This run uses the ASAP7 PDK with modified .lib files. The gates' delay, capacitance and power values were changed, so the results differ from those of the original ASAP7. The other PDK files (.lef, .gds, wire RC) are unchanged.

File: src/rtl/mem_arbiter.sv
// Two-requester (icache/dcache) arbiter and beat sequencer for one shared memory port.
// Optional round-robin arbitration is enabled by defining MEM_ARB_RR_EN; fixed dcache priority otherwise.
module mem_arbiter #(
    parameter int ADDR_W = 28,
    parameter int DATA_W = 128,
    parameter int BEATS  = 4
) (
    input  logic                clk,
    input  logic                reset,
    input  logic                ic_req_valid,
    output logic                ic_req_ready,
    input  logic [ADDR_W-1:0]   ic_req_addr,
    output logic                ic_resp_valid,
    output logic [DATA_W-1:0]   ic_resp_data,
    input  logic                dc_req_valid,
    output logic                dc_req_ready,
    input  logic                dc_req_rw,
    input  logic [ADDR_W-1:0]   dc_req_addr,
    input  logic                dc_req_data_valid,
    output logic                dc_req_data_ready,
    input  logic [DATA_W-1:0]   dc_req_data,
    input  logic [DATA_W/8-1:0] dc_req_data_mask,
    output logic                dc_resp_valid,
    output logic [DATA_W-1:0]   dc_resp_data,
    output logic                mem_req_valid,
    input  logic                mem_req_ready,
    output logic                mem_req_rw,
    output logic [ADDR_W-1:0]   mem_req_addr,
    output logic                mem_req_data_valid,
    input  logic                mem_req_data_ready,
    output logic [DATA_W-1:0]   mem_req_data_bits,
    output logic [DATA_W/8-1:0] mem_req_data_mask,
    input  logic                mem_resp_valid,
    input  logic [DATA_W-1:0]   mem_resp_data,
    output logic                busy
);
    localparam int CNT_W = (BEATS > 1) ? $clog2(BEATS) : 1;
    localparam logic [CNT_W-1:0] LAST = CNT_W'(BEATS - 1);

    typedef enum logic [1:0] {IDLE, ISSUE, WDATA, RESP} state_t;

    state_t            r_state;
    state_t            w_next;
    logic [CNT_W-1:0]  r_cnt;
    logic              r_owner_dc;
    logic              r_rw;
    logic [ADDR_W-1:0] r_addr;
    logic              w_prefer_dc;
    logic              w_grant_dc;
    logic              w_grant_ic;
    logic              w_beat;
    logic              w_last_beat;

`ifdef MEM_ARB_RR_EN
    logic r_prefer_dc;

    // Pointer favours whichever requester did not win the most recent grant.
    always_ff @(posedge clk or posedge reset) begin
        if (reset) begin
            r_prefer_dc <= 1'b1;
        end else if (w_grant_dc || w_grant_ic) begin
            r_prefer_dc <= w_grant_ic;
        end
    end
    assign w_prefer_dc = r_prefer_dc;
`else
    assign w_prefer_dc = 1'b1;
`endif

    assign w_grant_dc  = (r_state == IDLE) && dc_req_valid && (!ic_req_valid || w_prefer_dc);
    assign w_grant_ic  = (r_state == IDLE) && ic_req_valid && !w_grant_dc;
    assign w_beat      = ((r_state == WDATA) && dc_req_data_valid && mem_req_data_ready) ||
                         ((r_state == RESP) && mem_resp_valid);
    assign w_last_beat = w_beat && (r_cnt == LAST);

    always_ff @(posedge clk or posedge reset) begin
        if (reset) begin
            r_state    <= IDLE;
            r_cnt      <= '0;
            r_owner_dc <= 1'b1;
            r_rw       <= 1'b0;
            r_addr     <= '0;
        end else begin
            r_state <= w_next;
            if (w_grant_dc || w_grant_ic) begin
                r_owner_dc <= w_grant_dc;
                r_rw       <= w_grant_dc && dc_req_rw;
                r_addr     <= w_grant_dc ? dc_req_addr : ic_req_addr;
                r_cnt      <= '0;
            end else if (w_beat) begin
                r_cnt <= r_cnt + 1'b1;
            end
        end
    end

    always_comb begin
        w_next             = r_state;
        ic_req_ready       = w_grant_ic;
        dc_req_ready       = w_grant_dc;
        mem_req_valid      = 1'b0;
        mem_req_rw         = r_rw;
        mem_req_addr       = r_addr;
        mem_req_data_valid = 1'b0;
        dc_req_data_ready  = 1'b0;
        mem_req_data_bits  = '0;
        mem_req_data_mask  = '0;
        ic_resp_valid      = 1'b0;
        dc_resp_valid      = 1'b0;
        ic_resp_data       = '0;
        dc_resp_data       = '0;
        busy               = (r_state != IDLE);
        case (r_state)
            IDLE: begin
                if (w_grant_dc || w_grant_ic) w_next = ISSUE;
            end
            ISSUE: begin
                mem_req_valid = 1'b1;
                if (mem_req_ready) w_next = r_rw ? WDATA : RESP;
            end
            WDATA: begin
                mem_req_data_valid = dc_req_data_valid;
                dc_req_data_ready  = mem_req_data_ready;
                mem_req_data_bits  = dc_req_data;
                mem_req_data_mask  = dc_req_data_mask;
                if (w_last_beat) w_next = IDLE;
            end
            RESP: begin
                // Response beats route to the owner only; data is broadcast.
                ic_resp_valid = mem_resp_valid && !r_owner_dc;
                dc_resp_valid = mem_resp_valid && r_owner_dc;
                ic_resp_data  = mem_resp_data;
                dc_resp_data  = mem_resp_data;
                if (w_last_beat) w_next = IDLE;
            end
            default: w_next = IDLE;
        endcase
    end
endmodule
File: config.mk
export PLATFORM = asap7
export DESIGN_NAME = mem_arbiter
export DESIGN_NICKNAME = d
export VERILOG_FILES = /design/src/rtl/mem_arbiter.sv
export SDC_FILE = /design/constraint.sdc
export NUM_CORES = 1
export LEC_CHECK = 0
export BUFFER_PORTS_ARGS = -buffer_cell BUFx2_ASAP7_75t_R
export CAP_MARGIN = 40
export CORE_AREA = 1 1 25.2 25.4
export CORNER = WC
export CTS_BUF_LIST = BUFx8_ASAP7_75t_R
export DETAILED_ROUTE_END_ITERATION = 6
export DIE_AREA = 0 0 26.2 26.4
export PLACE_DENSITY_LB_ADDON = 0.12
export SETUP_SLACK_MARGIN = 15.0
export SYNTH_ARGS = -nofsm -noshare
export SYNTH_HDL_FRONTEND = slang
export SYNTH_SLANG_ARGS = --single-unit
export WC_NLDM_LIB_FILES = /design/modified/asap7sc7p5t_AO_RVT_SS_nldm_211120.lib /design/modified/asap7sc7p5t_INVBUF_RVT_SS_nldm_220122.lib /design/modified/asap7sc7p5t_OA_RVT_SS_nldm_211120.lib /design/modified/asap7sc7p5t_SIMPLE_RVT_SS_nldm_211120.lib /design/modified/asap7sc7p5t_SEQ_RVT_SS_nldm_220123.lib
File: constraint.sdc
# times in ps, capacitances in fF
create_clock -name clk -period 745 [get_ports clk]
set_clock_uncertainty 5 [all_clocks]
set_input_delay 186.25 -clock clk [delete_from_list [all_inputs] [get_ports clk]]
set_output_delay 186.25 -clock clk [all_outputs]
set_load 1 [all_outputs]
File: asap7_excerpts/config.mk
# From asap7/config.mk (excerpt)
# A value set with ?= is a default, which the design's own settings replace.
export DONT_USE_CELLS          = *x1p*_ASAP7* *xp*_ASAP7*
export DONT_USE_CELLS          += SDF* ICG*
export MIN_ROUTING_LAYER       ?= M2
export MIN_CLK_ROUTING_LAYER   ?= M4
export MAX_ROUTING_LAYER       ?= M7
File: asap7_excerpts/tech.lef
# From asap7/lef/asap7_tech_1x_201209.lef (excerpt)
LAYER M1
  TYPE ROUTING ;
  DIRECTION VERTICAL ;
  PITCH 0.036 ;
  WIDTH 0.018 ;
END M1
LAYER M2
  TYPE ROUTING ;
  DIRECTION HORIZONTAL ;
  WIDTH 0.018 ;
  PITCH 0.045 0.036 ;
END M2
LAYER M3
  TYPE ROUTING ;
  DIRECTION VERTICAL ;
  PITCH 0.036 ;
  WIDTH 0.018 ;
END M3
LAYER M4
  TYPE ROUTING ;
  DIRECTION HORIZONTAL ;
  PITCH 0.048 ;
  WIDTH 0.024 ;
END M4
LAYER M5
  TYPE ROUTING ;
  DIRECTION VERTICAL ;
  PITCH 0.048 ;
  WIDTH 0.024 ;
END M5
LAYER M6
  TYPE ROUTING ;
  DIRECTION HORIZONTAL ;
  PITCH 0.064 ;
  WIDTH 0.032 ;
END M6
LAYER M7
  TYPE ROUTING ;
  DIRECTION VERTICAL ;
  PITCH 0.064 ;
  WIDTH 0.032 ;
  TYPE ROUTING ;
  DIRECTION VERTICAL ;
END M7
# From asap7/lef/asap7sc7p5t_28_R_1x_220121a.lef (excerpt)
SITE asap7sc7p5t
  CLASS CORE ;
  SIZE 0.054 BY 0.270 ;
END asap7sc7p5t
File: asap7_excerpts/setRC.tcl
# From asap7/setRC.tcl (excerpt)
# kohm/um and fF/um, for estimates until the routed wires are extracted.
set_layer_rc -layer M2 -resistance 4.62311E-02 -capacitance 1.84542E-01
set_layer_rc -layer M3 -resistance 3.63251E-02 -capacitance 1.53955E-01
set_layer_rc -layer M4 -resistance 2.03083E-02 -capacitance 1.89434E-01
set_layer_rc -layer M5 -resistance 1.93005E-02 -capacitance 1.71593E-01
set_layer_rc -layer M6 -resistance 1.18619E-02 -capacitance 1.76146E-01
set_layer_rc -layer M7 -resistance 1.25311E-02 -capacitance 1.47030E-01
set_wire_rc -signal -resistance 3.23151E-02 -capacitance 1.73323E-01
set_wire_rc -clock -resistance 5.13971E-02 -capacitance 1.44549E-01
File: asap7_excerpts/modified/cells.lib
/* Modified .lib (not the original ASAP7 values) */
/* Excerpt of the modified library that the flow read. Cells: for some kinds of gate, the type with
   the most total area after synthesis of run 1. It also covers part of the worst setup path after
   synthesis of run 1. Delay tables are given for some arcs of that path, cut to the rows and
   columns near its slews and loads. The other tables are samples, cut to their first index points.
   Units and nominal conditions, the same in each file, are given once. Everything else is left out.
   */
/* /design/modified/asap7sc7p5t_AO_RVT_SS_nldm_211120.lib (modified) */
library (asap7sc7p5t_AO_RVT_SS_nldm_211120) {
  delay_model : table_lookup;
  capacitive_load_unit (1,ff);
  leakage_power_unit : "1pW";
  time_unit : "1ps";
  voltage_unit : "1V";
  input_threshold_pct_fall : 50;
  input_threshold_pct_rise : 50;
  nom_voltage : 0.63;
  output_threshold_pct_fall : 50;
  output_threshold_pct_rise : 50;
  slew_lower_threshold_pct_fall : 10;
  slew_lower_threshold_pct_rise : 10;
  slew_upper_threshold_pct_fall : 90;
  slew_upper_threshold_pct_rise : 90;
  lu_table_template (delay_template_7x7_x1) {
    variable_1 : input_net_transition;
    variable_2 : total_output_net_capacitance;
  }
  cell (AO21x1_ASAP7_75t_R) {
    area : 0.08748;
    leakage_power () {
      value : 989.253;
    }
    pin (Y) {
      direction : output;
      function : "(A1 * A2) + (B)";
      max_capacitance : 46.08;
      timing () {
        related_pin : "A1";
        timing_sense : positive_unate;
        timing_type : combinational;
        cell_rise (delay_template_7x7_x1) {
          index_1 ("5, 10");
          index_2 ("0.72, 1.44");
          values ( \
            "26.7381, 32.4278", \
            "28.1064, 33.7995" \
          );
        }
      }
    }
    pin (A1) {
      direction : input;
      capacitance : 0.576247;
      rise_capacitance : 0.576247;
      fall_capacitance : 0.567907;
    }
    pin (A2) {
      direction : input;
      capacitance : 0.591642;
      rise_capacitance : 0.591376;
      fall_capacitance : 0.591642;
    }
    pin (B) {
      direction : input;
      capacitance : 0.592638;
      rise_capacitance : 0.588382;
      fall_capacitance : 0.592638;
    }
  }
}
/* /design/modified/asap7sc7p5t_INVBUF_RVT_SS_nldm_220122.lib (modified) */
library (asap7sc7p5t_INVBUF_RVT_SS_nldm_211120) {
  lu_table_template (delay_template_7x7_x1) {
    variable_1 : input_net_transition;
    variable_2 : total_output_net_capacitance;
  }
  power_lut_template (power_template_7x7_x1) {
    variable_1 : input_transition_time;
    variable_2 : total_output_net_capacitance;
  }
  cell (BUFx2_ASAP7_75t_R) {
    area : 0.0729;
    leakage_power () {
      value : 1489.86;
    }
    pin (Y) {
      direction : output;
      function : "A";
      max_capacitance : 92.16;
      timing () {
        related_pin : "A";
        timing_sense : positive_unate;
        timing_type : combinational;
        cell_rise (delay_template_7x7_x1) {
          index_1 ("40, 80");
          index_2 ("1.44, 2.88, 5.76");
          values ( \
            "48.0796, 55.0146, 67.6935", \
            "61.4305, 68.5608, 81.4058" \
          );
        }
      }
      internal_power () {
        related_pin : "A";
        rise_power (power_template_7x7_x1) {
          index_1 ("5, 10, 20");
          index_2 ("1.44, 2.88");
          values ( \
            "0.0890071, 0.0930611", \
            "0.0877766, 0.0916949", \
            "0.0850694, 0.0883896" \
          );
        }
      }
    }
    pin (A) {
      direction : input;
      capacitance : 0.45585;
      rise_capacitance : 0.45585;
      fall_capacitance : 0.455738;
    }
  }
  cell (INVx1_ASAP7_75t_R) {
    area : 0.04374;
    leakage_power () {
      value : 410.152;
    }
    pin (Y) {
      direction : output;
      function : "!A";
      max_capacitance : 46.08;
      timing () {
        related_pin : "A";
        timing_sense : negative_unate;
        timing_type : combinational;
        cell_rise (delay_template_7x7_x1) {
          index_1 ("5, 10, 20");
          index_2 ("0.72, 1.44");
          values ( \
            "11.7245, 17.2555", \
            "13.8125, 19.3816", \
            "17.9478, 23.634" \
          );
        }
      }
    }
    pin (A) {
      direction : input;
      capacitance : 0.486163;
      rise_capacitance : 0.486163;
      fall_capacitance : 0.485614;
    }
  }
}
/* /design/modified/asap7sc7p5t_OA_RVT_SS_nldm_211120.lib (modified) */
library (asap7sc7p5t_OA_RVT_SS_nldm_211120) {
  lu_table_template (delay_template_7x7_x1) {
    variable_1 : input_net_transition;
    variable_2 : total_output_net_capacitance;
  }
  cell (OA21x2_ASAP7_75t_R) {
    area : 0.10206;
    leakage_power () {
      value : 2071.41;
    }
    pin (Y) {
      direction : output;
      function : "(A1 * B) + (A2 * B)";
      max_capacitance : 92.16;
      timing () {
        related_pin : "A1";
        timing_sense : positive_unate;
        timing_type : combinational;
        cell_rise (delay_template_7x7_x1) {
          index_1 ("5, 10, 20");
          index_2 ("1.44, 2.88, 5.76");
          values ( \
            "27.1776, 32.3995, 41.5139", \
            "28.5556, 33.7847, 42.9021", \
            "31.6626, 36.8669, 45.9912" \
          );
        }
      }
    }
    pin (A1) {
      direction : input;
      capacitance : 0.589956;
      rise_capacitance : 0.584581;
      fall_capacitance : 0.589956;
    }
    pin (A2) {
      direction : input;
      capacitance : 0.624363;
      rise_capacitance : 0.624363;
      fall_capacitance : 0.623467;
    }
    pin (B) {
      direction : input;
      capacitance : 0.611349;
      rise_capacitance : 0.611349;
      fall_capacitance : 0.604379;
    }
  }
}
/* /design/modified/asap7sc7p5t_SIMPLE_RVT_SS_nldm_211120.lib (modified) */
library (asap7sc7p5t_SIMPLE_RVT_SS_nldm_211120) {
  lu_table_template (delay_template_7x7_x1) {
    variable_1 : input_net_transition;
    variable_2 : total_output_net_capacitance;
  }
  power_lut_template (power_template_7x7_x1) {
    variable_1 : input_transition_time;
    variable_2 : total_output_net_capacitance;
  }
  cell (AND2x2_ASAP7_75t_R) {
    area : 0.08748;
    leakage_power () {
      value : 2213.29;
    }
    pin (Y) {
      direction : output;
      function : "(A * B)";
      max_capacitance : 92.16;
      timing () {
        related_pin : "B";
        timing_sense : positive_unate;
        timing_type : combinational;
        cell_rise (delay_template_7x7_x1) {
          index_1 ("40, 80");
          index_2 ("1.44, 2.88");
          values ( \
            "36.0221, 41.2141", \
            "44.4991, 49.8443" \
          );
        }
      }
      internal_power () {
        related_pin : "B";
        rise_power (power_template_7x7_x1) {
          index_1 ("5, 10, 20");
          index_2 ("1.44, 2.88, 5.76");
          values ( \
            "0.129129, 0.134755, 0.139752", \
            "0.12755, 0.132803, 0.137937", \
            "0.124247, 0.129113, 0.13396" \
          );
        }
      }
    }
    pin (A) {
      direction : input;
      capacitance : 0.487771;
      rise_capacitance : 0.487771;
      fall_capacitance : 0.476498;
    }
    pin (B) {
      direction : input;
      capacitance : 0.534523;
      rise_capacitance : 0.533978;
      fall_capacitance : 0.534523;
    }
  }
  cell (AND3x1_ASAP7_75t_R) {
    area : 0.08748;
    pin (Y) {
      direction : output;
      function : "(A * B * C)";
      max_capacitance : 46.08;
      timing () {
        related_pin : "C";
        timing_sense : positive_unate;
        timing_type : combinational;
        cell_rise (delay_template_7x7_x1) {
          index_1 ("5, 10, 20");
          index_2 ("1.44, 2.88, 5.76");
          values ( \
            "36.8606, 46.299, 63.744", \
            "37.9753, 47.4024, 64.8502", \
            "39.8622, 49.2853, 66.7454" \
          );
        }
      }
    }
    pin (A) {
      direction : input;
      capacitance : 0.598048;
      rise_capacitance : 0.59628;
      fall_capacitance : 0.598048;
    }
    pin (B) {
      direction : input;
      capacitance : 0.557135;
      rise_capacitance : 0.557135;
      fall_capacitance : 0.547163;
    }
    pin (C) {
      direction : input;
      capacitance : 0.556274;
      rise_capacitance : 0.556274;
      fall_capacitance : 0.544374;
    }
  }
  cell (NAND2x2_ASAP7_75t_R) {
    area : 0.1458;
    leakage_power () {
      value : 1652.23;
    }
    pin (Y) {
      direction : output;
      function : "(!A) + (!B)";
      max_capacitance : 92.16;
      timing () {
        related_pin : "A";
        timing_sense : negative_unate;
        timing_type : combinational;
        cell_rise (delay_template_7x7_x1) {
          index_1 ("5, 10");
          index_2 ("1.44, 2.88, 5.76");
          values ( \
            "13.4809, 17.7667, 26.2149", \
            "14.9178, 19.2696, 27.7505" \
          );
        }
      }
    }
    pin (A) {
      direction : input;
      capacitance : 1.48671;
      rise_capacitance : 1.48671;
      fall_capacitance : 1.43617;
    }
    pin (B) {
      direction : input;
      capacitance : 1.58609;
      rise_capacitance : 1.58609;
      fall_capacitance : 1.58417;
    }
  }
  cell (NOR2x1_ASAP7_75t_R) {
    area : 0.08748;
    leakage_power () {
      value : 770.942;
    }
    pin (Y) {
      direction : output;
      function : "(!A * !B)";
      max_capacitance : 46.08;
      timing () {
        related_pin : "A";
        timing_sense : negative_unate;
        timing_type : combinational;
        cell_rise (delay_template_7x7_x1) {
          index_1 ("5, 10");
          index_2 ("0.72, 1.44");
          values ( \
            "9.76129, 13.0164", \
            "10.9038, 14.183" \
          );
        }
      }
    }
    pin (A) {
      direction : input;
      capacitance : 0.73336;
      rise_capacitance : 0.712212;
      fall_capacitance : 0.73336;
    }
    pin (B) {
      direction : input;
      capacitance : 0.74541;
      rise_capacitance : 0.74541;
      fall_capacitance : 0.744066;
    }
  }
  cell (OR3x1_ASAP7_75t_R) {
    area : 0.08748;
    leakage_power () {
      value : 961.392;
    }
    pin (Y) {
      direction : output;
      function : "(A) + (B) + (C)";
      max_capacitance : 46.08;
      timing () {
        related_pin : "A";
        timing_sense : positive_unate;
        timing_type : combinational;
        cell_rise (delay_template_7x7_x1) {
          index_1 ("5, 10");
          index_2 ("0.72, 1.44");
          values ( \
            "18.6733, 23.4039", \
            "20.3661, 25.12" \
          );
        }
      }
    }
    pin (A) {
      direction : input;
      capacitance : 0.444835;
      rise_capacitance : 0.444835;
      fall_capacitance : 0.444236;
    }
    pin (B) {
      direction : input;
      capacitance : 0.413831;
      rise_capacitance : 0.40849;
      fall_capacitance : 0.413831;
    }
    pin (C) {
      direction : input;
      capacitance : 0.414253;
      rise_capacitance : 0.407017;
      fall_capacitance : 0.414253;
    }
  }
  cell (TIEHIx1_ASAP7_75t_R) {
    area : 0.04374;
    leakage_power () {
      value : 0.677112;
    }
    pin (H) {
      direction : output;
      function : "1";
    }
  }
}
/* /design/modified/asap7sc7p5t_SEQ_RVT_SS_nldm_220123.lib (modified) */
library (asap7sc7p5t_SEQ_RVT_SS_nldm_220123) {
  lu_table_template (delay_template_7x7) {
    variable_1 : input_net_transition;
    variable_2 : total_output_net_capacitance;
  }
  power_lut_template (passive_power_template_7x1) {
    variable_1 : input_transition_time;
  }
  cell (DFFASRHQNx1_ASAP7_75t_R) {
    area : 0.37908;
    leakage_power () {
      value : 3924.3;
    }
    pin (QN) {
      direction : output;
      function : "IQN";
      max_capacitance : 46.08;
      timing () {
        related_pin : "CLK";
        timing_sense : non_unate;
        timing_type : rising_edge;
        cell_rise (delay_template_7x7) {
          index_1 ("5, 10");
          index_2 ("0.72, 1.44, 2.88");
          values ( \
            "53.5419, 59.3147, 68.8873", \
            "54.8497, 60.633, 70.2028" \
          );
        }
      }
    }
    pin (CLK) {
      direction : input;
      capacitance : 0.407943;
      rise_capacitance : 0.407943;
      fall_capacitance : 0.407392;
      internal_power () {
        when : "(!D * !RESETN * !SETN * !QN)";
        rise_power (passive_power_template_7x1) {
          index_1 ("5, 10, 20");
          values ( \
            "0.191041, 0.189626, 0.187385" \
          );
        }
      }
    }
    pin (D) {
      direction : input;
      capacitance : 0.496142;
      rise_capacitance : 0.496142;
      fall_capacitance : 0.490391;
    }
    pin (RESETN) {
      direction : input;
      capacitance : 0.661783;
      rise_capacitance : 0.661783;
      fall_capacitance : 0.659002;
    }
    pin (SETN) {
      direction : input;
      capacitance : 0.964825;
      rise_capacitance : 0.964825;
      fall_capacitance : 0.964346;
    }
    ff (IQN,IQNN) {
      clear : "!SETN";
      clocked_on : "CLK";
      next_state : "!D";
      preset : "!RESETN";
    }
  }
}
The following results are with the modified .lib, not the original.
## Word level (Yosys, flattened, before mapping)

Index checks and enable logic that the tools add are counted.

| operators by class | value |
|---|---|
| add/sub/neg operators | 1 |
| equal/unequal tests | 7 |
| mux-type cells | 16 |
| reduce and logical (&&, ||, !) cells | 19 |

Operators by type and width:

| operator | number |
|---|---|
| two-way mux 128 bit | 2 |
| two-way mux 28 bit | 1 |
| two-way mux 16 bit | 1 |
| logical AND 1 bit | 10 |
| two-way mux 2 bit | 5 |
| == test 2 bit, second input constant | 3 |
| two-way mux 1 bit | 6 |
| one-hot mux 2 bit (3 select lines) | 1 |
| inequality test 2 x 1 -> 1 bit, second input constant | 2 |
| nonzero test 2 bit | 2 |
| AND reduction 3 bit | 1 |
| adder 2 x 1 -> 2 bit, second input constant | 1 |
| == test 2 x 1 -> 1 bit, second input constant | 1 |
| logical NOT 1 bit | 2 |
| logical NOT 2 bit | 1 |
| logical OR 1 bit | 2 |
| inequality test 2 bit, second input constant | 1 |
| OR reduction 2 bit | 1 |

| word-level totals | value |
|---|---|
| register bits | 34 |
| input port bits | 337 |
| output and inout bits | 437 |
| logic and storage cells | 48 |

## Longest topological paths before layout

Gate-level depths: netlist of run 1.

| logic depth | value |
|---|---|
| depth in word-level cells | 7 |
| gate-level depth with buffers | 9 |
| depth with buffers taken out | 6 |

## Least setup slack after synthesis of run 1

OpenSTA, ideal clock, no wires.

| timing | value |
|---|---|
| path kind | input-to-output |
| start | input port ic_req_valid |
| end | output port ic_req_ready |
| arrival | 344.9 ps |
| data required time | 553.8 ps |
| path slack | 208.9 ps |
| stages on the path | 3 |
| buffers on the path | 1 |
| cell sequence | AND3x1 > BUFx2 > AND2x2 |

| between the ends | value |
|---|---|
| longest elaborated chain between the ends | 2 |

Ends and longest elaborated chain:

| what | line | source |
|---|---|---|
| start, declared | 10 | `input logic ic_req_valid,` |
| logical AND 1 bit (2 in series) | 71 | `assign w_grant_ic = (r_state == IDLE) && ic_req_valid && !w_grant_dc;` |
| end, declared | 11 | `output logic ic_req_ready,` |

No other way between the ends.

## Final worst setup path of run 1

| timing | value |
|---|---|
| start | register r_state[0] |
| end | output port dc_resp_data[51] |

| between the ends | value |
|---|---|
| longest elaborated chain between the ends | 2 |

Ends and longest elaborated chain:

| what | line | source |
|---|---|---|
| start, declared | 42 | `state_t r_state;` |
| start signal, assigned | 84 | `r_state <= w_next;` |
| == test 2 bit | 112 | `case (r_state)` |
| two-way mux 128 bit | 112 |  |
| end, declared | 24 | `output logic [DATA_W-1:0] dc_resp_data,` |

No other way between the ends.

## The excerpt's cells in the synthesized netlist of run 1

Cells by type:

| cell type | number | total area (µm²) |
|---|---|---|
| AND2x2 | 159 | 13.909 |
| AND3x1 | 153 | 13.384 |
| BUFx2 | 178 | 12.976 |
| DFFASRHQNx1 | 34 | 12.889 |
| OA21x2 | 30 | 3.062 |
| AO21x1 | 29 | 2.537 |
| OR3x1 | 28 | 2.449 |
| INVx1 | 36 | 1.575 |
| NOR2x1 | 4 | 0.350 |
| NAND2x2 | 1 | 0.146 |
| TIEHIx1 | 1 | 0.044 |
| types not in the excerpt (11) | 21 | 2.537 |
| total | 674 | 65.858 |

## Slew, load and delay along the worst setup path after synthesis of run 1

OpenSTA, ideal clock, no wires.

| start of the path | value |
|---|---|
| path kind | input-to-output |
| input arrival | 186.2 ps |

Arcs:

| cell type | pins | edges | slew at the input (ps) | fanout | load capacitance (fF) | arc delay (ps) |
|---|---|---|---|---|---|---|
| AND3x1 | C -> Y | rise -> rise | 0.0 | 6 | 3.94 | 51.6 |
| BUFx2 | A -> Y | rise -> rise | 58.7 | 10 | 4.80 | 69.8 |
| AND2x2 | B -> Y | rise -> rise | 53.1 | 1 | 1.00 | 37.2 |

| end of the path | value |
|---|---|
| arrival | 344.9 ps |
| data required time | 553.8 ps |
| path slack | 208.9 ps |

The following results are with the modified .lib, not the original.
==> metrics.md, run 1 <==
| Metric | Value |
|---|---|
| RSZ-0062 raised after global routing | `false` |
| Ports | `774` |
| First-pass detailed-route iteration total | `4` |
| Number of global-route vias before repair | `8793` |
| CP Class | `flop to output port` |
| Routed len/inst | `a little over 4 um` |
| Design area | `between 100 and 150 um2` |
| CP max stage cell | `BUFx3` |
| Hold WS | `roughly 61 ps` |
| Die height | `around 26 um` |
| Required time of the worst setup path | `about 550 ps` |
| Routed length on M2 | `roughly 2000 um` |
| Routed Wire Length | `between 6000 and 7000 um` |
| Horiz. Die Dim | `roughly 26 um` |
| Multi-input gate area | `36.71 um2` |
| Crit-path max FO | `22` |
| CORE AREA | `~590 um2` |
| Growth of design area from synthesis to finish | `79.12%` |
| Seq. cell area | `roughly 13 um2` |
| Final core occ | `20.11%` |
| HP Class | `flop to flop` |
| Minimum clock period | `roughly 700 ps` |
| Setup ws final | `41.03 ps` |
| Setup TNS | `0 ps` |
| DRT antenna net count | `0` |
| Root Driver | `BUFx8` |
| CTS Buf Count | `5` |
| TritonCTS clock tree | `done` |
| Fillers | `roughly 2900` |
| Worst-path clk slew | `between 30 and 40 ps` |
| Routability cong. | `around 0.64` |
| First-pass GRT wire length | `around 7600 um` |
| Avg Synthesized Cell Area | `just under 0.1 um2` |
| Slew @ Worst Pin | `roughly 280 ps` |
| Status | `finished clean` |
| Share of cells above drive strength 1 | `between 70 and 80%` |
| Netlist cell types | `22` |
| DR vias | `9308` |
| Dpl hpwl | `approximately 5500 um` |
| Slew margin rel. | `12.25%` |
| Startpoint Class | `flop` |
| Area contributors post-synth | `AND2x2 21%, AND3x1 20%, BUFx2 20%` |
| Worst path max stage delay | `111 ps` |
| Clock Latency Late Sink | `roughly 90 ps` |
| GRT Util Overall | `about a tenth` |
| Critical-path cell list | `NOR2x1 -> BUFx3 -> AND2x2 -> BUFx2` |
| Max-slew violation count | `0` |
| Postcts setup bufs | `0` |
| DP Area | `between 100 and 150 um2` |
| FMAX | `~1400 MHz` |
| M3 wire len | `just under 2000 um` |
| Final period utilization | `94.49%` |
| Power Density | `5764 nW/um2` |
| I/O Buffers | `773` |
| Layout Nets | `about 1700` |
| H-tree depth | `2` |
| VDD IR max | `approximately 1200 uV` |
| Mean number of vias per cell | `~6.2` |
| M4 WL | `~1100 um` |
| Starting Density | `between 10% and 20%` |
| Mapped Area | `between 60 and 70 um2` |
| Worst Path Arrival | `between 500 and 600 ps` |
| Placement Setup Slack | `131.9 ps` |
| Total gr overflow | `0` |
| Largest net degree at the start of global routing | `~90` |
| Post-cts sizing count | `0` |
| DR iter-0 viols | `129` |
| Final setup fails | `0` |
| Die ar. | `~690 um2` |
| Yosys reg bits | `34` |
| Sequential share of the synthesized area | `between 10% and 20%` |
| Antenna cells | `0` |
| Post-Syn Instances | `about 670` |
| Max_cap viols | `0` |
| Crit path capture type | `output port` |
| Leak pwr | `approximately 1400 nW` |
| Cell taking the most area after synthesis | `AND2x2` |
| Final Hold Viols | `0` |
| CTS hold repair buffers | `0` |
| Row Count | `90` |
| Share of the synthesized area in the top cell type | `between 20% and 30%` |
| Synth Warn # | `1` |
| # DRC | `0` |
| CTS Sinks | `34` |
| Clock buffer depth | `2` |
-- cells in the final DEF (no fill, tap or decap), types with 9 or more instances in the layout --
cell type	netlist	final
AND2x2	159	159
AND3x1	153	153
AO21x1	29	29
BUFx2	178	773
BUFx3	7	9
BUFx6f	4	11
DFFASRHQNx1	34	34
INVx1	36	35
OA21x2	30	30
OR3x1	28	28
TIEHIx1	1	34
-- critical path, delay by kind of cell (launching register included) --
family / cells / cell delay [ps]
buffers and inverters: 2 / 149
and+or+nand+nor: 2 / 148
DFF: 1 / 107
-- worst paths after layout --
path                       startpoint                to  slack, ps  depth (start not counted)
max reg2reg                r_state[0]   mem_req_addr[8]        259                          7
min reg2reg                r_owner_dc        r_owner_dc         61                          1
max in group asynchronous       reset  mem_req_addr[22]        432                          3
max                        r_state[0]  dc_resp_data[51]         41                          4
min                        r_owner_dc        r_owner_dc         61                          1
min in group asynchronous       reset  mem_req_addr[18]        156                          2
-- final cells by class --
| type | instances | share of cell area (%) |
|---|---|---|
| inverters | 37 | 1.458 |
| repair buffers | 793 | 49.80 |
| tie cells | 34 | 1.261 |
| multi-input cells | 411 | 31.12 |
| well taps | 180 | 4.449 |
| clock buffers | 6 | 0.8899 |
| flip-flops and latches | 34 | 10.93 |
| clock inverters | 2 | 0.09888 |
-- sequential cells by signal (all words and copies together), names as in the netlist --
signal and flops:
r_owner_dc 1, r_state 2, mem_req_rw 1, mem_req_addr 28, r_cnt 2
-- stage by stage --
stage               instances   power, W
floorplan                 707  0.0004420
global placement         1489  0.0006663
detailed placement       1489  0.0006600
CTS                      1497  0.0006918
global route             1497  0.0007192
finish                   1497  0.0006799
-- synth_stat cells, drive strengths merged --
master	instances
OR2	1
BUF	191
OR3	28
AND2	159
OA21	30
AO21	30
AND3	153
OAI21	2
INV	37
NAND2	2
AO22	1
TIEHI	1
NOR2	5
DFFASRHQN	34
-- logic make-up after synthesis --
group	share of synthesized area (%)
simple gates	46.54
buf+inv	24.62
compound gates	9.210
flops	19.57
other cells	0.06642
-- report_power, final --
part | internal [W] | switching, W
Combinational | 0.000253 | 0.000316
Clock | 0.0000143 | 0.0000157
Sequential | 0.0000690 | 0.0000107
Total | 0.000336 | 0.000343
-- per-layer routing --
metal | GRT usage [%] | up-vias | part of all wire [%]
M1 | - | 3287 | -
M2 | 18.34 | 4551 | 33
M3 | 14.02 | 997 | 32
M4 | 9.033 | 467 | 19
M5 | 8.606 | 6 | 15
M6 | 0.04551 | 0 | 0.050
M7 | 0 | - | 0
Note: power is estimated with default switching activity, not from simulation.
==> run 2, diff against run 1 <==
Settings changed: TNS_END_PERCENT set to 5.
Clock period 745 ps to 733 ps, I/O delays scaled along.
The following results are with the modified .lib, not the original.
==> run 2 against run 1 <==
Effect of this change: clock power increased by 3%; via count shrank 1.0%; critical path depth unchanged; clock-buffer cell count did not move; total power grew 0.85%; global-route usage hardly changed; die area unchanged; design area decreased by 0.41%; first-iteration DRC count fell by 3.1%; non-clock buffer count decreased by 4; setup slack improved by 22 ps.
==> metrics.md, run 2 (synthesis results as in run 1) <==
| Metric | Value |
|---|---|
| Fillers | `2863 (was 2853)` |
| CTS Sinks | `34 (unchanged)` |
| Worst-path clk slew | `29 ps (was 30 ps)` |
| Number of global-route vias before repair | `8926 (was 8793)` |
| Clock Latency Late Sink | `88 ps (was 90 ps)` |
| Max_cap viols | `0 (unchanged)` |
| GRT Util Overall | `9.857% (was 9.816%)` |
| CP Class | `flop to output port (unchanged)` |
| Slew @ Worst Pin | `235.8 ps (was 280.8 ps)` |
| Final setup fails | `0 (unchanged)` |
| Status | `finished clean (unchanged)` |
| Dpl hpwl | `5520 um (was 5531 um)` |
| VDD IR max | `1175 uV (was 1150 uV)` |
| First-pass detailed-route iteration total | `4 (unchanged)` |
| Ports | `774 (unchanged)` |
| Postcts setup bufs | `0 (unchanged)` |
| Die ar. | `691.7 um2 (unchanged)` |
| # DRC | `0 (unchanged)` |
| Power Density | `5836 nW/um2 (was 5764 nW/um2)` |
| Final Hold Viols | `0 (unchanged)` |
| TritonCTS clock tree | `done (unchanged)` |
| Startpoint Class | `flop (unchanged)` |
| DRT antenna net count | `0 (unchanged)` |
| Share of cells above drive strength 1 | `75.63% (about the same)` |
| Worst Path Arrival | `482 ps (was 513 ps)` |
| DP Area | `116.3 um2 (was 116.8 um2)` |
| Commonest cells after routing, fill and taps aside | `773 x BUFx2, 159 x AND2x2, 153 x AND3x1 (was 773 x BUFx2, 159 x AND2x2, 153 x AND3x1, 35 x INVx1)` |
| RSZ-0062 raised after global routing | `false (unchanged)` |
| Max-slew violation count | `0 (unchanged)` |
| Final period utilization | `between 90% and 100%` |
| First-pass GRT wire length | `7632 um (was 7565 um)` |
| Crit path capture type | `output port (unchanged)` |
| Design area | `117.5 um2 (was 118.0 um2)` |
| Most common cell after layout, fill and taps aside | `BUFx2 (unchanged)` |
| Post-cts sizing count | `0 (unchanged)` |
| Horiz. Die Dim | `26.20 um (unchanged)` |
| I/O Buffers | `773 (unchanged)` |
| DR vias | `9215 (was 9308)` |
| Layout Nets | `1649 (was 1653)` |
| Minimum clock period | `roughly 670 ps` |
| Clock buffer depth | `2 (unchanged)` |
| Root Driver | `BUFx8 (unchanged)` |
| Antenna cells | `0 (unchanged)` |
| H-tree depth | `2 (unchanged)` |
| CTS Buf Count | `5 (unchanged)` |
| FMAX | `around 1500 MHz` |
| DR iter-0 viols | `125 (was 129)` |
| Max reg flops | `28 (unchanged)` |
| Routability cong. | `0.6306 (was 0.6408)` |
| Total gr overflow | `0 (unchanged)` |
| Die height | `26.40 um (unchanged)` |
| Largest net degree at the start of global routing | `68 (was 88)` |
| HP Class | `flop to flop (unchanged)` |
| Growth of design area from synthesis to finish | `78.39% (was 79.12%)` |
| Slew margin rel. | `26.31% (was 12.25%)` |
| Leak pwr | `1373 nW (was 1377 nW)` |
| CORE AREA | `586.6 um2 (unchanged)` |
| Crit-path max FO | `43 (was 22)` |
| Starting Density | `11.23% (unchanged)` |
| Mean number of vias per cell | `6.172 (was 6.218)` |
| Routed len/inst | `4.056 um (was 4.031 um)` |
| Row Count | `90 (unchanged)` |
| CTS hold repair buffers | `0 (unchanged)` |
| Required time of the worst setup path | `545 ps (was 554 ps)` |
| Routed Wire Length | `6055 um (was 6035 um)` |
| Setup TNS | `0 ps (unchanged)` |
## run 2: layer usage
| layer | track usage [%] | routed length [um] | share of wire, % |
|---|---|---|---|
| M2 | 19.16 | 2093 | 35 |
| M3 | 14.35 | 1994 | 33 |
| M4 | 7.934 | 1037 | 17 |
| M5 | 8.640 | 928 | 15 |
| M6 | 0.01820 | 1 | 0.017 |
| M7 | 0 | 0 | 0 |
## run 2: final timing paths
kind,cells past startpoint,start,slack (ps),end
min in group asynchronous,2,reset,128,mem_req_addr[25]
max in group asynchronous,3,reset,449,r_cnt[0]
max reg2reg,7,r_state[0],211,r_cnt[1]
min reg2reg,1,r_owner_dc,67,r_owner_dc
max,4,r_state[0],63,dc_resp_data[102]
min,1,r_owner_dc,67,r_owner_dc
## run 2: final cells by class
class,instances,area [um2],share of cell area [%]
Timing Repair Buffer,789,58.22,49.55
Tie cell,34,1.487,1.266
Inverter,37,1.720,1.464
Clock buffer,6,1.050,0.8935
Clock inverter,2,0.1604,0.1365
Tap cell,180,5.249,4.468
Multi-Input combinational cell,411,36.71,31.25
Sequential cell,34,12.89,10.97
## run 2: per-stage QoR
| stage | setup slack (ps) | std cells | utilization, % | power, W | hold WS [ps] |
|---|---|---|---|---|---|
| after floorplan | 202.9 | 707 | - | 0.0004492 | 56.54 |
| after global routing | 34.46 | 1493 | 20.03 | 0.0007259 | 74.02 |
| after detailed placement | 121.4 | 1485 | 19.82 | 0.0006643 | 73.28 |
| after CTS | 53.78 | 1493 | 20.03 | 0.0006969 | 73.36 |
| final | 62.60 | 1493 | 20.03 | 0.0006857 | 66.98 |
| after global placement | 119.8 | 1485 | 19.82 | 0.0006711 | 72.87 |
## run 2: worst max-delay path, cell delays in order, from the launching register on
cell,delay [ps]
DFFASRHQNx1,106
NOR2x1,37
BUFx3,122
AND2x2,65
BUFx2,42
## run 2: where the power goes
| part | internal [W] | switching [W] |
|---|---|---|
| combinational | 0.000252 | 0.000320 |
| clock | 0.0000147 | 0.0000161 |
| sequential | 0.0000702 | 0.0000114 |
